<file path="src/rtl/fc_mac_array.sv">
// fc_mac_array: NUM_LANES signed fixed-point dot-product neurons sharing one activation stream; define FC_RELU_EN to clamp negative results to zero
module fc_mac_array #(
  parameter int PREC      = 18,
  parameter int FRAC      = 14,
  parameter int FAN_IN    = 784,
  parameter int NUM_LANES = 4,
  parameter int ID_WIDTH  = 10,
  parameter int ACC_WIDTH = 40,
  parameter int BP_SHIFT  = 5
) (
  input  logic                      clk,
  input  logic                      rst,
  input  logic [PREC-1:0]           activation_i,
  input  logic [NUM_LANES*PREC-1:0] weight_i,
  input  logic [NUM_LANES*PREC-1:0] bias_i,
  input  logic                      bias_en_i,
  input  logic [ID_WIDTH-1:0]       neuron_id_i,
  input  logic                      valid_i,
  output logic                      ready_o,
  input  logic                      clear_i,
  output logic [NUM_LANES*PREC-1:0] activation_o,
  output logic [ID_WIDTH-1:0]       neuron_id_o,
  output logic                      valid_o,
  input  logic                      ready_i,
  output logic [NUM_LANES-1:0]      sat_o,
  input  logic                      b_valid_i,
  input  logic                      bp_mode,
  output logic [NUM_LANES*PREC-1:0] b_gradient_o,
  output logic                      b_valid_o
);
  localparam int CW = FAN_IN > 1 ? $clog2(FAN_IN) : 1;
  logic [CW-1:0] cnt;
  logic first, last, acc_en;
  assign ready_o = !valid_o || ready_i;
  assign acc_en  = valid_i && ready_o && !clear_i;
  assign first   = cnt == '0;
  assign last    = cnt == CW'(FAN_IN - 1);
  // beat counter, result handshake and gradient valid delay
  always_ff @(posedge clk)
    if (!rst) begin
      cnt         <= '0;
      valid_o     <= 1'b0;
      neuron_id_o <= '0;
      b_valid_o   <= 1'b0;
    end else begin
      b_valid_o <= b_valid_i;
      if (clear_i) cnt <= '0;
      else if (acc_en) cnt <= last ? '0 : cnt + CW'(1);
      if (acc_en && last) begin
        valid_o     <= 1'b1;
        neuron_id_o <= neuron_id_i;
      end else if (ready_i) valid_o <= 1'b0;
    end
  for (genvar g = 0; g < NUM_LANES; g++) begin : g_lane
    logic signed [PREC-1:0] w, b;
    logic signed [2*PREC-1:0] prod, gshr;
    logic signed [ACC_WIDTH:0] base, sum;
    logic signed [ACC_WIDTH-1:0] acc, acc_sat;
    logic signed [ACC_WIDTH-FRAC-1:0] shr;
    logic [PREC-1:0] res_s, res, gsat, out_q, grad_q;
    logic acc_ovf, prec_ovf, stk, sticky, sat_q;
    assign w        = weight_i[g*PREC +: PREC];
    assign b        = bias_i[g*PREC +: PREC];
    assign prod     = (2*PREC)'(w) * (2*PREC)'($signed(activation_i));
    assign base     = first ? (bias_en_i ? (ACC_WIDTH+1)'(b) <<< FRAC : '0) : (ACC_WIDTH+1)'(acc);
    assign sum      = base + (ACC_WIDTH+1)'(prod);
    assign acc_ovf  = sum[ACC_WIDTH] ^ sum[ACC_WIDTH-1];
    assign acc_sat  = acc_ovf ? {sum[ACC_WIDTH], {(ACC_WIDTH-1){~sum[ACC_WIDTH]}}} : sum[ACC_WIDTH-1:0];
    assign shr      = acc_sat[ACC_WIDTH-1:FRAC];
    assign prec_ovf = !(&shr[ACC_WIDTH-FRAC-1:PREC-1]) && |shr[ACC_WIDTH-FRAC-1:PREC-1];
    assign res_s    = prec_ovf ? {shr[ACC_WIDTH-FRAC-1], {(PREC-1){~shr[ACC_WIDTH-FRAC-1]}}} : shr[PREC-1:0];
`ifdef FC_RELU_EN
    assign res      = shr[ACC_WIDTH-FRAC-1] ? '0 : res_s;
`else
    assign res      = res_s;
`endif
    assign stk      = (!first && sticky) || acc_ovf;
    assign gshr     = bp_mode ? prod >>> (FRAC + BP_SHIFT) : prod >>> FRAC;
    assign gsat     = (!(&gshr[2*PREC-1:PREC-1]) && |gshr[2*PREC-1:PREC-1]) ?
                      {gshr[2*PREC-1], {(PREC-1){~gshr[2*PREC-1]}}} : gshr[PREC-1:0];
    // lane accumulator, sticky saturation flag, result and gradient registers
    always_ff @(posedge clk)
      if (!rst) begin
        acc    <= '0;
        sticky <= 1'b0;
        out_q  <= '0;
        sat_q  <= 1'b0;
        grad_q <= '0;
      end else begin
        grad_q <= gsat;
        if (clear_i) begin
          acc    <= '0;
          sticky <= 1'b0;
        end else if (acc_en) begin
          acc    <= last ? '0 : acc_sat;
          sticky <= last ? 1'b0 : stk;
        end
        if (acc_en && last) begin
          out_q <= res;
          sat_q <= stk || prec_ovf;
        end
      end
    assign activation_o[g*PREC +: PREC] = out_q;
    assign b_gradient_o[g*PREC +: PREC] = grad_q;
    assign sat_o[g]                     = sat_q;
  end
endmodule

</file>
<file path="config.mk">
export PLATFORM = asap7
export DESIGN_NAME = fc_mac_array
export DESIGN_NICKNAME = d
export VERILOG_FILES = /design/src/rtl/fc_mac_array.sv
export SDC_FILE = /design/constraint.sdc
export NUM_CORES = 2
export LEC_CHECK = 0
export BUFFER_PORTS_ARGS = -buffer_cell BUFx2_ASAP7_75t_R
export CAP_MARGIN = 5
export CORE_MARGIN = 1
export CORE_UTILIZATION = 40
export CORNER = TC
export DETAILED_ROUTE_END_ITERATION = 7
export HOLD_SLACK_MARGIN = 2.0
export PLACE_DENSITY = 0.64
export SETUP_SLACK_MARGIN = 30.0
export SLEW_MARGIN = 20
export SYNTH_ARGS = -nofsm -noshare
export SYNTH_HDL_FRONTEND = slang
export SYNTH_SLANG_ARGS = --single-unit
</file>
<file path="constraint.sdc">
# times in ps, capacitances in fF
create_clock -name clk -period 1650 [get_ports clk]
set_input_delay 0 -clock clk [delete_from_list [all_inputs] [get_ports clk]]
set_output_delay 0 -clock clk [all_outputs]
set_load 5 [all_outputs]
</file>
After elaboration in Yosys (flattened, before gate mapping)
Index checks and enable logic that the tools add are counted.
{"block": "totals", "ff_bits": 334, "inputBits": 180}
{"block": "op_classes", "multipliers": 4, "eq_ne": 1, "bitwise": 17, "n_reduce_logical": 54, "addsub": 5, "n_mux": 35}
{"op": "41-bit two-way mux", "count": 8}
{"op": "40-bit two-way mux", "count": 8}
{"op": "41-bit by 36-bit adder with 41-bit output", "count": 4}
{"op": "18-bit by 18-bit multiplier with 36-bit output", "count": 4}
{"op": "18-bit two-way mux", "count": 8}
{"op": "21-bit two-way mux", "count": 4}
{"op": "19-bit AND reduction", "count": 4}
{"op": "19-bit OR reduction", "count": 4}
{"op": "9-bit AND reduction", "count": 4}
{"op": "9-bit OR reduction", "count": 4}
{"op": "1-bit logical AND", "count": 15}
{"op": "1-bit inverter", "count": 13}
{"op": "1-bit logical NOT", "count": 11}
{"op": "10-bit by 1-bit adder with 10-bit output, second input constant", "count": 1}
{"op": "10-bit equality test, second input constant", "count": 1}
{"op": "10-bit logical NOT", "count": 1}
{"op": "10-bit two-way mux", "count": 1}
{"op": "1-bit logical OR", "count": 9}
{"op": "1-bit two-way mux", "count": 6}
{"op": "1-bit XOR", "count": 4}
{"op": "2-bit nonzero test", "count": 1}
{"op": "2-bit OR reduction", "count": 1}

Depth between registers and ports, before layout
{"block": "depth", "ltp_word": 9, "ltp_mapped": 45}

Least setup slack after synthesis
No wires, ideal clock.
{"block": "synth_timing", "kind": "input -> register", "start": "input activation_i[2]", "end": "register g_lane[1].out_q[10]", "arrival_time_ps": 1398.0, "n_path_buf": 9, "setup_ps": 20.5, "slack_ps": 231.5, "stages": 44, "path_cell_list": "BUFx3 -> BUFx2 -> BUFx2 -> BUFx2 -> BUFx2 -> AND2x2 -> FAx1 -> OR2x2 -> BUFx3 -> NAND2x1 -> XNOR2x2 -> FAx1 -> INVx1 -> AND3x1 -> INVx1 -> AOI221x1 -> OR5x1 -> BUFx3 -> (+8 left out) -> OA21x2 -> AOI22x1 -> OA211x2 -> OA21x2 -> XNOR2x2 -> XNOR2x2 -> OR4x1 -> OR5x1 -> OA211x2 -> OA21x2 -> OA33x2 -> XNOR2x1 -> OR5x1 -> NOR2x1 -> AO32x2 -> AND2x4 -> BUFx3 -> AO221x1"}
{"block": "synth_between", "elab_chain_cells": 8, "elab_cells_between_ends": 11, "cone_classes": "add/sub: 1; mul: 1; mux: 2; bitwise: 3; reduce/logical: 4"}
{"item": "start, declared", "line_no": "13", "rtl": "input logic [PREC-1:0] activation_i,"}
{"item": "18-bit by 18-bit multiplier with 36-bit output (*)", "line_no": "64", "rtl": "assign prod = (2*PREC)'(w) * (2*PREC)'($signed(activation_i));"}
{"item": "41-bit by 36-bit adder with 41-bit output (*)", "line_no": "66", "rtl": "assign sum = base + (ACC_WIDTH+1)'(prod);"}
{"item": "1-bit XOR / 1-bit inverter (equally long branches)", "line_no": "67, 68"}
{"item": "40-bit two-way mux (*)", "line_no": "68", "rtl": "assign acc_sat = acc_ovf ? {sum[ACC_WIDTH], {(ACC_WIDTH-1){~sum[ACC_WIDTH]}}} : sum[ACC_WIDTH-1:0];"}
{"item": "9-bit AND reduction", "line_no": "70", "rtl": "assign prec_ovf = !(&shr[ACC_WIDTH-FRAC-1:PREC-1]) && |shr[ACC_WIDTH-FRAC-1:PREC-1];"}
{"item": "1-bit logical NOT", "line_no": "70"}
{"item": "1-bit logical AND", "line_no": "70"}
{"item": "18-bit two-way mux (*)", "line_no": "71", "rtl": "assign res_s = prec_ovf ? {shr[ACC_WIDTH-FRAC-1], {(PREC-1){~shr[ACC_WIDTH-FRAC-1]}}} : shr[PREC-1:0];"}
{"item": "end signal, assigned", "line_no": "99", "rtl": "out_q <= res;"}
{"item": "end, declared", "line_no": "60", "rtl": "logic [PREC-1:0] res_s, res, gsat, out_q, grad_q;"}
Mark *: on every way between the ends. The rest lies on a longest branch, timed or not.
A chain may end at the register's enable or synchronous reset.

Worst setup path in the final report
{"block": "layout_timing", "start": "input activation_i[8]", "end": "register g_lane[3].sat_q"}
{"block": "layout_between", "elab_chain_cells": 8, "elab_cells_between_ends": 11, "cone_classes": "add/sub: 1; mul: 1; mux: 1; bitwise: 2; reduce/logical: 6"}
{"item": "18-bit by 18-bit multiplier with 36-bit output (*)", "line_no": "64"}
{"item": "41-bit by 36-bit adder with 41-bit output (*)", "line_no": "66"}
{"item": "1-bit XOR / 1-bit inverter (equally long branches)", "line_no": "67, 68"}
{"item": "40-bit two-way mux", "line_no": "68"}
{"item": "9-bit AND reduction", "line_no": "70"}
{"item": "1-bit logical NOT", "line_no": "70"}
{"item": "1-bit logical AND", "line_no": "70"}
{"item": "1-bit logical OR (*)", "line_no": "100", "rtl": "sat_q <= stk || prec_ovf;"}
{"item": "end signal, assigned", "line_no": "100"}
{"item": "end, declared", "line_no": "61", "rtl": "logic acc_ovf, prec_ovf, stk, sticky, sat_q;"}
Marks and branches as above.

==> reports/qor.csv <==
stage;metric;value;unit
run_status;status;complete, no violations;
timing;Slew Viols, Final;0;
cts;H-tree Lvls;1;
cells_and_area;synthesis-to-finish area growth;2.17;%
grt;Overflow after GRT;0;
setup_path;Setup Crit Path Kind;in -> reg;
timing;post-route minimum period;1461;ps
route;final wirelength;30100;um
synth;synthesized cell area;1150;sq um
setup_path;CP required;1720;ps
synth;Yosys cell types;56;
die;io pins;341;
route;total iterations of the first detailed-routing run;5;
synth;Avg Cell Area, Syn;0.111;sq um
setup_path;CP Capture Type;register;
timing;Final period util;0.886;
synth;leading cell types by count after synthesis;INVx1 (2144), AND2x2 (1515), FAx1 (1160), XNOR2x2 (608), BUFx2 (509);
worst_hold_path;Hold Path Class;in -> reg;
grt;largest net degree at the start of global routing;91;
cts;setup bufs post-CTS;0;
placed_design;Post-DP HPWL;24400;um
cts;clock buffer depth;3;
cts;later-pin clock latency in the skew report;84;ps
setup_path;slowest stage cell, crit path;FAx1;
die;initial cell density of the core;0.402;
cts;CTS tree;done;
synth;top-area cell type share of the netlist area;0.206;
cells_and_area;Fillers;14100;
timing;Max Freq;684;MHz
grt;vias in the first global route;79400;
cells_and_area;Net count, final;11700;
timing;worst slew pin tran;280;ps
synth;largest area contributor in the netlist;FAx1;
placed_design;GPL Wtd Cong;0.627;
synth;#FFs+latches synth;334;
setup_path;Most common cell on crit path;FAx1;
cells_and_area;proportion of layout cells with a drive suffix above 1;0.399;
grt;GRT Util Overall;0.115;
setup_path;Top delay family on crit path;simple AND/OR/NAND/NOR gates;
route;DRC Markers;0;
die;die width;55.6;um
cts;Post-CTS Resized;0;
cts;CTS Sinks;334;
cts;Worst-path clk slew;16;ps
synth;Post-Syn Instances;10400;
timing;Hold Vio Cnt, Final;0;
timing;RSZ-0062 raised after global routing;false;
setup_path;Worst Setup Start Kind;input pin;
setup_path;slowest stage delay, CP;149;ps
run;max_cap viols;0;
cells_and_area;n_diodes;0;
grt;global-route wire length before repair;45500;um
route;number of vias per cell;7.81;
cts;Root Driver;BUFx16f;
synth;register area share after synthesis;0.0847;
timing;Slew HR;0.124;
die;Die Ht;55.6;um
timing;setup TNS;0;ps
synth;Post-synth ARST share;0;
die;Rows;198;
setup_path;WP buf/inv;3;
route;Iteration-0 DRC Markers;2219;
die;Core ar.;2860;sq um
cts;CTS buffer count;19;
setup_path;Max FO, Critical Path;62;
placed_design;# port buffers;340;
cts;hold_buf cts;46;
synth;predominant post-synthesis flop cell;DFFHQNx1;
timing;final setup fails;0;
route;routed len/inst;2.75;um
setup_path;Arr. time, crit path;1531;ps
synth;top-count cell post-synth;INVx1;
synth;post-synth net total;11700;
synth;synth top area cells;FAx1 (21%), AND2x2 (12%), XNOR2x2 (8.5%), DFFHQNx1 (8.5%), INVx1 (8.2%);
route;routed via count;85500;
route;post-route ant nets;0;
synth;Yosys warnings;1;
die;full die area;3090;sq um
timing;Final Skew;8.83;ps
[path summary, 6_finish.rpt]
check / startpoint / endpoint / slack [ps] / depth (start not counted)
min: rst / g_lane[0].sat_q / 12 / 6
min reg2reg: g_lane[0].sat_q / g_lane[0].sat_q / 62 / 1
max: activation_i[8] / g_lane[3].sat_q / 189 / 31
max reg2reg: cnt[5] / g_lane[2].out_q[16] / 413 / 32
[cells by family after synthesis]
group | count (synthesis) | synth area share
xor gates and xnor gates | 961 | 0.134
AOI/OAI and AO/OA | 1613 | 0.164
DFF | 334 | 0.0847
and+or+nand+nor | 3359 | 0.264
adders and majority gates | 1426 | 0.236
buffers and inverters | 2697 | 0.118
[worst min-delay path: stages]
cell      delay, ps
BUFx2            15
BUFx3            19
BUFx2            19
INVx1            16
BUFx2            24
AOI211x1          9
[per-stage QoR]
| stage | std cells | cell area, sq um | util | hold slack (ps) | setup slack [ps] |
|---|---|---|---|---|---|
| 3_3_place_gp | 10800 | 1160 | 0.405 | 22.7 | 97.1 |
| 3_5_place_dp | 10900 | 1160 | 0.405 | 22.8 | 136 |
| 2_1_floorplan | 10400 | 1150 | - | 6.05 | 232 |
| 5_1_grt | 10900 | 1180 | 0.410 | 5.63 | 126 |
| 4_1_cts | 10900 | 1170 | 0.410 | 2.10 | 224 |
| 6_report | 10900 | 1180 | 0.410 | 11.7 | 189 |
[layout make-up]
class | count | area [sq um] | area share
well taps | 596 | 17.4 | 0.0148
multi-input cells | 7359 | 917 | 0.781
clock inverters | 2 | 0.700 | 0.000595
clock buffers | 31 | 9.96 | 0.00847
flip-flops and latches | 334 | 97.4 | 0.0829
repair buffers | 472 | 38.4 | 0.0327
inverters | 2147 | 94.0 | 0.0800
[cell usage in the layout (no fill, tap or decap), drive strengths merged, types with 4 or more instances in the layout]
master,instances
AO21,416
AND3,222
OA211,126
AND2,1524
AO221,63
MAJ,266
AO22,46
XNOR2,614
DFFHQN,334
OA22,12
OAI22,94
XOR2,347
AO211,29
OR4,60
AOI21,138
AOI22,11
NAND2,458
OA21,398
OA31,24
NOR3,35
AO32,38
OR3,210
OR5,28
INV,2147
AO31,21
OAI21,141
NAND3,33
FA,1160
OA221,4
BUF,503
AND5,20
AOI221,11
OA222,7
OR2,232
NOR2,447
AND4,90
AOI211,30
[flip-flops by register name, indices dropped and copies added (netlist names)]
name / flops
valid_o: 1
neuron_id_o: 10
b_valid_o: 1
g_lane.sticky: 4
g_lane.acc: 160
g_lane.out_q: 72
g_lane.sat_q: 4
g_lane.grad_q: 72
cnt: 10
[routing by layer]
layer	wire length (um)	GRT usage	vias up
M3	14200	0.228	6150
M2	11200	0.286	49400
M7	3	0	-
M4	4180	0.0357	385
M6	8	0.000257	2
M5	550	0.0127	10
M1	-	-	29600
Power is left out: the tool's default activity adds up to more than one toggle a clock period on the data nets, which glitch-free logic cannot reach.
